--- src/rtl/mem_align_unit.sv ---
// Data-memory access unit: byte enables, store lane shifting and load extraction/extension.
// Define MISALIGN_SPLIT_EN to allow misaligned accesses (split into two beats when crossing a word).
module mem_align_unit #(
  parameter int DATA_W = 32,
  parameter int ADDR_W = 32
) (
  input  logic              clk,
  input  logic              rst_n,
  input  logic              req_valid,
  output logic              req_ready,
  input  logic              req_we,
  input  logic [1:0]        req_size,
  input  logic              req_signed,
  input  logic [ADDR_W-1:0] req_addr,
  input  logic [DATA_W-1:0] req_wdata,
  output logic              bus_valid,
  input  logic              bus_ready,
  output logic              bus_we,
  output logic [ADDR_W-1:0] bus_addr,
  output logic [DATA_W/8-1:0] bus_be,
  output logic [DATA_W-1:0] bus_wdata,
  input  logic [DATA_W-1:0] bus_rdata,
  output logic              resp_valid,
  output logic [DATA_W-1:0] resp_rdata,
  output logic              resp_err
);
  // state | meaning
  // IDLE  | waiting for a request, req_ready high
  // BEAT0 | first (or only) bus beat outstanding
  // BEAT1 | second beat of a word-crossing access
  // RESP  | one-cycle response pulse

  localparam int BYTES = DATA_W / 8;
  localparam int OFF_W = $clog2(BYTES);
  localparam int SH_W  = OFF_W + 4;

  typedef enum logic [1:0] {IDLE, BEAT0, BEAT1, RESP} state_t;
  state_t state, state_nxt;

  logic              we_q, signed_q;
  logic [1:0]        size_q;
  logic [ADDR_W-1:0] addr_q;
  logic [DATA_W-1:0] wdata_q, acc_q;
  logic [DATA_W-1:0] resp_rdata_q;
  logic              resp_err_q, resp_valid_q;

  logic [OFF_W-1:0]   off;
  logic [3:0]         n_bytes;
  logic [ADDR_W-1:0]  base_addr;
  logic [BYTES-1:0]   lane_mask;
  logic [2*BYTES-1:0] mask_w;
  logic [SH_W-1:0]    sh0, sh1;
  logic               split, illegal;
  logic [DATA_W-1:0]  raw_load;

  assign off       = addr_q[OFF_W-1:0];
  assign n_bytes   = 4'd1 << size_q;
  assign base_addr = {addr_q[ADDR_W-1:OFF_W], {OFF_W{1'b0}}};
  assign sh0       = SH_W'(off) << 3;
  assign sh1       = (SH_W'(BYTES) - SH_W'(off)) << 3;

  always_comb begin
    lane_mask = '0;
    for (int i = 0; i < BYTES; i++) lane_mask[i] = (i < int'(n_bytes));
    mask_w = {{BYTES{1'b0}}, lane_mask} << off;
  end

`ifdef MISALIGN_SPLIT_EN
  assign split   = (5'(off) + 5'(n_bytes)) > 5'(BYTES);
  assign illegal = (DATA_W < 64) && (req_size == 2'b11);
`else
  logic [3:0] req_low;
  assign req_low = (4'd1 << req_size) - 4'd1;
  assign split   = 1'b0;
  assign illegal = ((DATA_W < 64) && (req_size == 2'b11)) ||
                   ((4'(req_addr[OFF_W-1:0]) & req_low) != 4'd0);
`endif

  // Mask the assembled bytes to n and sign/zero extend; a full-width load passes through.
  function automatic logic [DATA_W-1:0] extend(input logic [DATA_W-1:0] raw,
                                               input logic [3:0] n, input logic sgn);
    logic [DATA_W-1:0] res;
    logic              msb;
    res = raw;
    msb = 1'b0;
    if (int'(n) < BYTES) begin
      msb = sgn & raw[8*int'(n)-1];
      for (int i = 0; i < DATA_W; i++) if (i >= 8*int'(n)) res[i] = msb;
    end
    return res;
  endfunction

  assign raw_load = (state == BEAT1) ? (acc_q | (bus_rdata << sh1)) : (bus_rdata >> sh0);

  always_comb begin
    state_nxt = state;
    case (state)
      IDLE:    if (req_valid) state_nxt = illegal ? RESP : BEAT0;
      BEAT0:   if (bus_ready) state_nxt = split ? BEAT1 : RESP;
      BEAT1:   if (bus_ready) state_nxt = RESP;
      default: state_nxt = IDLE;
    endcase
  end

  always_comb begin
    bus_valid = 1'b0;
    bus_we    = 1'b0;
    bus_addr  = '0;
    bus_be    = '0;
    bus_wdata = '0;
    case (state)
      BEAT0: begin
        bus_valid = 1'b1;
        bus_we    = we_q;
        bus_addr  = base_addr;
        bus_be    = mask_w[BYTES-1:0];
        bus_wdata = wdata_q << sh0;
      end
      BEAT1: begin
        bus_valid = 1'b1;
        bus_we    = we_q;
        bus_addr  = base_addr + ADDR_W'(BYTES);
        bus_be    = mask_w[2*BYTES-1:BYTES];
        bus_wdata = wdata_q >> sh1;
      end
      default: ;
    endcase
  end

  always_ff @(posedge clk or negedge rst_n) begin
    if (!rst_n) state <= IDLE;
    else        state <= state_nxt;
  end

  always_ff @(posedge clk or negedge rst_n) begin
    if (!rst_n) begin
      we_q         <= 1'b0;
      signed_q     <= 1'b0;
      size_q       <= '0;
      addr_q       <= '0;
      wdata_q      <= '0;
      acc_q        <= '0;
      resp_valid_q <= 1'b0;
      resp_err_q   <= 1'b0;
      resp_rdata_q <= '0;
    end else begin
      resp_valid_q <= (state_nxt == RESP);
      if (state == IDLE && req_valid) begin
        we_q     <= req_we;
        signed_q <= req_signed;
        size_q   <= req_size;
        addr_q   <= req_addr;
        wdata_q  <= req_wdata;
        acc_q    <= '0;
        if (illegal) begin
          resp_err_q   <= 1'b1;
          resp_rdata_q <= '0;
        end
      end
      if (state == BEAT0 && bus_ready) acc_q <= raw_load;
      if ((state == BEAT0 && bus_ready && !split) || (state == BEAT1 && bus_ready)) begin
        resp_err_q   <= 1'b0;
        resp_rdata_q <= we_q ? '0 : extend(raw_load, n_bytes, signed_q);
      end
    end
  end

  assign req_ready  = (state == IDLE);
  assign resp_valid = resp_valid_q;
  assign resp_err   = resp_err_q;
  assign resp_rdata = resp_rdata_q;
endmodule

--- config.mk ---
export PLATFORM = asap7
export DESIGN_NAME = mem_align_unit
export DESIGN_NICKNAME = d
export VERILOG_FILES = /design/src/rtl/mem_align_unit.sv
export SDC_FILE = /design/constraint.sdc
export NUM_CORES = 1
export LEC_CHECK = 0
export BUFFER_PORTS_ARGS = -buffer_cell BUFx2_ASAP7_75t_R
export CORE_UTILIZATION = 41
export CORNER = BC
export CTS_CLUSTER_SIZE = 28
export DETAILED_ROUTE_END_ITERATION = 6
export PLACE_DENSITY = 0.7
export SETUP_SLACK_MARGIN = 20.0
export SYNTH_ARGS = -nofsm -noshare
export SYNTH_HDL_FRONTEND = slang
export SYNTH_SLANG_ARGS = --single-unit
--- constraint.sdc ---
# times in ps, capacitances in fF
create_clock -name clk -period 260 [get_ports clk]
set_input_delay 39 -clock clk [delete_from_list [all_inputs] [get_ports clk]]
set_output_delay 39 -clock clk [all_outputs]
set_load 1 [all_outputs]
======== After elaboration in Yosys (flattened, before gate mapping) ========
Cells that the tools add are included.
cells by class
  $add $sub $neg .......................... 4
  bitwise operators ....................... 3
  div/mod/pow operators ................... 0
  eq/ne operators ......................... 4
  shifts and indexed selects .............. 7
  mux-type cells .......................... 55
  reductions and logical operators ........ 12
  order comparisons ....................... 38
  multiply operators ...................... 0
operator list
  kind                   count
  $mux 32                8
  $pmux 32 s2            2
  $ge 5x7->1 const A     16
  $ge 4x7->1 const A     8
  $mux 1                 39
  $add 32x3->32 const B  1
  $or 32x32->32          1
  $shl 32x5->32          1
  $shl 32x6->32          1
  $shr 32x5->32          1
  $shr 32x6->32          1
  $ge 3x7->1 const A     4
  $ge 1x7->1 const A     2
  $ge 2x7->1 const A     2
  $lt 1x4->1 const A     2
  $lt 2x4->1 const A     2
  $lt 8x7->1 const B     1
  $pmux 4 s2             1
  $shl 1x2->4 const A    2
  $shl 4x2->8            1
  $sub 7x1->8 const B    1
  $eq 2x2->1 const B     3
  $mux 2                 3
  $reduce_bool 2->1      3
  other kinds (14)       17
storage, ports and cells
  logic and storage cells ................. 133
  bits of input ports ..................... 104
  bits in read-only memories .............. 0
  latch bits .............................. 0
  bits in writable memories ............... 0
  memories ................................ 0
  register bits ........................... 136

======== Depth between registers and ports, before layout ========
  word-level depth ........................ 12
  gate-level depth with buffers ........... 8

======== Worst setup path after synthesis ========
OpenSTA, ideal clock, no wires.
  path kind ............................... register -> output
  start point ............................. register addr_q[6]
  end point ............................... output port bus_addr[27]
  arrival time ............................ 222.3 ps
  slack ................................... -1.3 ps
  path buffers ............................ 1
  stages on the path, launching flop included .. 7
  required time ........................... 221.0 ps
  path through ............................ DFFASRHQNx1 > OR5x1 > OR5x1 > BUFx3 > OR4x1 > XOR2x2 > AND2x4
between the ends
  longest elaborated chain between the ends .. 2
ends and longest elaborated chain
  item                      line  text
  start: declaration        42    logic [ADDR_W-1:0] addr_q;
  start signal: assignment  152   addr_q <= req_addr;
  $add 32x3->32             122   bus_addr = base_addr + ADDR_W'(BYTES);
  $pmux 32 s2               111   case (state)
  end: declaration          19    output logic [ADDR_W-1:0] bus_addr,
No other way between the ends.

======== Worst setup path after layout ========
  start point ............................. register addr_q[2]
  end point ............................... output port bus_addr[28]
The elaborated chain is that of the path after synthesis.

==> flow_results.xml <==
<?xml version="1.0" encoding="UTF-8"?>
<metrics>
  <group name="outcome">
    <metric name="status" unit="">finished, violations left</metric>
    <metric name="failed_checks" unit="">negative setup slack</metric>
  </group>
  <group name="worst_setup_path">
    <metric name="cp_max_fo" unit="">6</metric>
    <metric name="worst-setup-path-type" unit="">reg -&gt; out</metric>
    <metric name="worst-endpoint-required" unit="ps">221</metric>
    <metric name="worst_ep_arrival_time" unit="ps">284</metric>
    <metric name="crit_path_start_kind" unit="">register</metric>
    <metric name="end_kind" unit="">primary output</metric>
  </group>
  <group name="sta">
    <metric name="rsz0062_at_grt" unit="">true</metric>
    <metric name="timing_max_transition_violations_final" unit="">0</metric>
    <metric name="worst_slew_pin_slew" unit="ps">203.3</metric>
    <metric name="timing.slew.headroom" unit="%">36.46</metric>
    <metric name="post-route-worst-setup-slack" unit="ps">-62.95</metric>
    <metric name="endpoints_failing_setup" unit="">67</metric>
    <metric name="share_of_the_clock_period_used_by_the_worst_path_after_layout" unit="%">124.2</metric>
    <metric name="timing.clock.skew" unit="ps">4.000</metric>
    <metric name="min_period" unit="ps">323.0</metric>
    <metric name="timing.fmax" unit="GHz">3.096</metric>
    <metric name="finalHoldViolations" unit="">0</metric>
  </group>
  <group name="final_layout">
    <metric name="nNetsFinal" unit="">1555</metric>
    <metric name="layout-drive-gt1-share" unit="%">47.27</metric>
    <metric name="insertedDiodeCount" unit="">0</metric>
    <metric name="layout.core_utilization" unit="%">56.89</metric>
    <metric name="syn2layout_area_growth" unit="%">37.49</metric>
    <metric name="postLayoutCellArea" unit="um2">176.3</metric>
  </group>
  <group name="placement">
    <metric name="place.gp.congestion" unit="">0.5765</metric>
    <metric name="post-dp-hpwl" unit="um">2538</metric>
    <metric name="instance_area_at_placement" unit="um2">152.8</metric>
    <metric name="place_ws" unit="ps">1.435</metric>
    <metric name="port_buffers" unit="">206</metric>
  </group>
  <group name="synthesis">
    <metric name="synth_async_sr_flop_share" unit="%">100.0</metric>
    <metric name="synth_flop_cell" unit="">DFFASRHQNx1_ASAP7_75t_R</metric>
    <metric name="synth.distinct_cells" unit="">31</metric>
    <metric name="portion_of_synthesized_cell_area_occupied_by_the_leading_cell_type" unit="%">40.20</metric>
    <metric name="synth_area" unit="um2">128.2</metric>
    <metric name="ys_top_cells_by_count" unit="">DFFASRHQNx1_ASAP7_75t_R (136), INVx1_ASAP7_75t_R (105), AO21x1_ASAP7_75t_R (104), AND2x2_ASAP7_75t_R (100), BUFx2_ASAP7_75t_R (74)</metric>
    <metric name="syn_inst" unit="">956</metric>
    <metric name="yosysTopAreaCell" unit="">DFFASRHQNx1_ASAP7_75t_R</metric>
    <metric name="ys_seq_elements" unit="">136</metric>
    <metric name="synth.avg_cell_area" unit="um2">0.1341</metric>
    <metric name="yosys.cell_count.top_type" unit="">DFFASRHQNx1_ASAP7_75t_R</metric>
    <metric name="synthTopCellsByArea" unit="">DFFASRHQNx1_ASAP7_75t_R (40%), AO21x1_ASAP7_75t_R (7.1%), AND2x2_ASAP7_75t_R (6.8%)</metric>
    <metric name="yosys_warnings" unit="">1</metric>
    <metric name="synth-seq-area-share" unit="%">40.20</metric>
  </group>
  <group name="floorplanning">
    <metric name="io_pins" unit="">209</metric>
    <metric name="num_rows" unit="">65</metric>
    <metric name="initial_utilization" unit="%">41.38</metric>
    <metric name="fp.coreArea" unit="um2">309.9</metric>
    <metric name="die_h" unit="um">19.68</metric>
    <metric name="dieArea" unit="um2">387.5</metric>
    <metric name="fp.dieW" unit="um">19.68</metric>
  </group>
  <group name="detailed_routing">
    <metric name="ant_nets" unit="">0</metric>
    <metric name="route.final.wire_length" unit="um">3913</metric>
    <metric name="drtIter0Drc" unit="">415</metric>
    <metric name="drt-pass1-iter-count" unit="">4</metric>
    <metric name="routed_wire_length_per_instance" unit="um">2.455</metric>
    <metric name="via_count" unit="">11830</metric>
    <metric name="drt-vias-per-instance" unit="">7.418</metric>
    <metric name="drc" unit="">0</metric>
  </group>
  <group name="pwr">
    <metric name="power_per_cell_area" unit="nW/um2">37580</metric>
    <metric name="p_leak" unit="uW">0.09845</metric>
    <metric name="power.ir.vdd_worst" unit="mV">10.92</metric>
  </group>
  <group name="global_route">
    <metric name="global_route.usage.total" unit="%">11.97</metric>
    <metric name="first_global_vias" unit="">10740</metric>
    <metric name="wire_length_of_the_first_global_routing_pass" unit="um">5835</metric>
    <metric name="maximum_number_of_pins_on_one_net_before_global_route_repair" unit="">100</metric>
    <metric name="globalRouteOverflowTotal" unit="">0</metric>
  </group>
  <group name="min_path">
    <metric name="min-delay-path-class" unit="">in -&gt; async</metric>
  </group>
  <group name="clock_network">
    <metric name="worst_skew_pair.late_latency" unit="ps">63</metric>
    <metric name="clk_transition_reported_paths" unit="ps">14</metric>
    <metric name="htree_num_levels" unit="">4</metric>
    <metric name="cts_root_buffer" unit="">BUFx4_ASAP7_75t_R</metric>
    <metric name="cts_tree" unit="">done</metric>
    <metric name="cts.path.max_buffers" unit="">2</metric>
    <metric name="cts_made_buffers" unit="">17</metric>
    <metric name="tritoncts_num_sinks" unit="">136</metric>
  </group>
  <group name="job">
    <metric name="max_cap_viols" unit="">0</metric>
  </group>
</metrics>
-- worst max-delay path, stage by stage, from the launching register on --
cell and delay [ps]:
DFFASRHQNx1_ASAP7_75t_R 43, OR5x1_ASAP7_75t_R 39, OR5x1_ASAP7_75t_R 34, BUFx3_ASAP7_75t_R 19, OR5x1_ASAP7_75t_R 34, XOR2x2_ASAP7_75t_R 25, AND2x2_ASAP7_75t_R 14, BUFx3_ASAP7_75t_R 12
-- timing repair --
action	CTS	global route
hold endpoints to repair	96	7
hold buffers	80	7
pin swaps	40	44
cloned	17	1
setup endpoints to repair	84	139
setup buffers	38	11
gates resized for setup	159	49
-- layout make-up --
cell class                 count  area, um2
multi-input combinational    635      67.88
inverter                     107      4.870
timing repair buffer         416      37.24
tap                          130      3.791
sequential                   136      51.55
fill                        1637      133.6
clock buffer                  19      3.776
clock inverter                13      1.152
tie                          138      6.036
-- flip-flops by register name (all words and copies together), names as in the netlist --
signal      cells
acc_q          32
addr_q         32
resp_rdata     32
wdata_q        32
size_q          2
state           2
resp_err        1
resp_valid      1
signed_q        1
we_q            1
-- report_power, final --
| group | internal [uW] | switching [uW] |
|---|---|---|
| registers | 1230 | 244 |
| clock network | 437 | 359 |
| logic | 2300 | 2050 |
| total | 3970 | 2650 |
-- kinds of logic after synthesis --
kind of cell    after synthesis  synth area share, %
xor+xnor                     18                2.251
compound gates              333                29.66
simple gates                281                19.57
buf+inv                     186                8.243
flops                       136                40.20
other cells                   2              0.06822
-- final timing paths --
path	startpoint	to	slack, ps	cells after the start
max in group asynchronous	rst_n	wdata_q[28]	195	3
hold / removal	rst_n	acc_q[20]	1	2
setup / recovery	addr_q[2]	bus_addr[28]	-63	7
min in group clk	req_we	we_q	3	3
setup reg to reg	state[0]	addr_q[17]	2	8
hold reg to reg	acc_q[1]	acc_q[1]	38	1
-- cell usage in the layout, fill, tap and decap left out, types with 14 or more instances in the layout --
cell type	Yosys	final
AND2x2_ASAP7_75t_R	100	95
AND3x1_ASAP7_75t_R	26	21
AO21x1_ASAP7_75t_R	104	102
AO221x1_ASAP7_75t_R	24	23
AO222x2_ASAP7_75t_R	16	16
AO32x1_ASAP7_75t_R	61	61
AOI21x1_ASAP7_75t_R	18	18
BUFx10_ASAP7_75t_R	0	17
BUFx2_ASAP7_75t_R	74	227
BUFx3_ASAP7_75t_R	4	128
BUFx6f_ASAP7_75t_R	0	45
DFFASRHQNx1_ASAP7_75t_R	136	136
INVx1_ASAP7_75t_R	105	101
NAND2x1_ASAP7_75t_R	59	52
NOR2x1_ASAP7_75t_R	32	30
OA211x2_ASAP7_75t_R	23	23
OA21x2_ASAP7_75t_R	45	45
OAI22x1_ASAP7_75t_R	29	29
OR3x1_ASAP7_75t_R	32	31
OR4x1_ASAP7_75t_R	15	14
TIEHIx1_ASAP7_75t_R	1	136
XOR2x2_ASAP7_75t_R	18	18
-- routing by layer --
| metal | GRT usage (%) | vias up | routed length [um] |
|---|---|---|---|
| M3 | 24.52 | 1024 | 1916 |
| M6 | 0 | 0 | 0 |
| M1 | - | 4275 | - |
| M4 | 3.478 | 142 | 541 |
| M7 | 0 | - | 0 |
| M5 | 2.641 | 0 | 137 |
| M2 | 27.66 | 6384 | 1317 |
-- through the flow --
stage / cells / setup TNS, ps / hold slack (ps) / power, uW
after floorplan: 1092 / 0 / 22.10 / 4231
after global placement: 1408 / 0 / 37.96 / 5021
after detailed placement: 1408 / 0 / 38.28 / 5047
after CTS: 1575 / -1653 / 0.1005 / 6459
after global routing: 1594 / -2236 / 0.06341 / 6825
final: 1594 / -1748 / 1.046 / 6625
(Power assumes the default switching activity.)
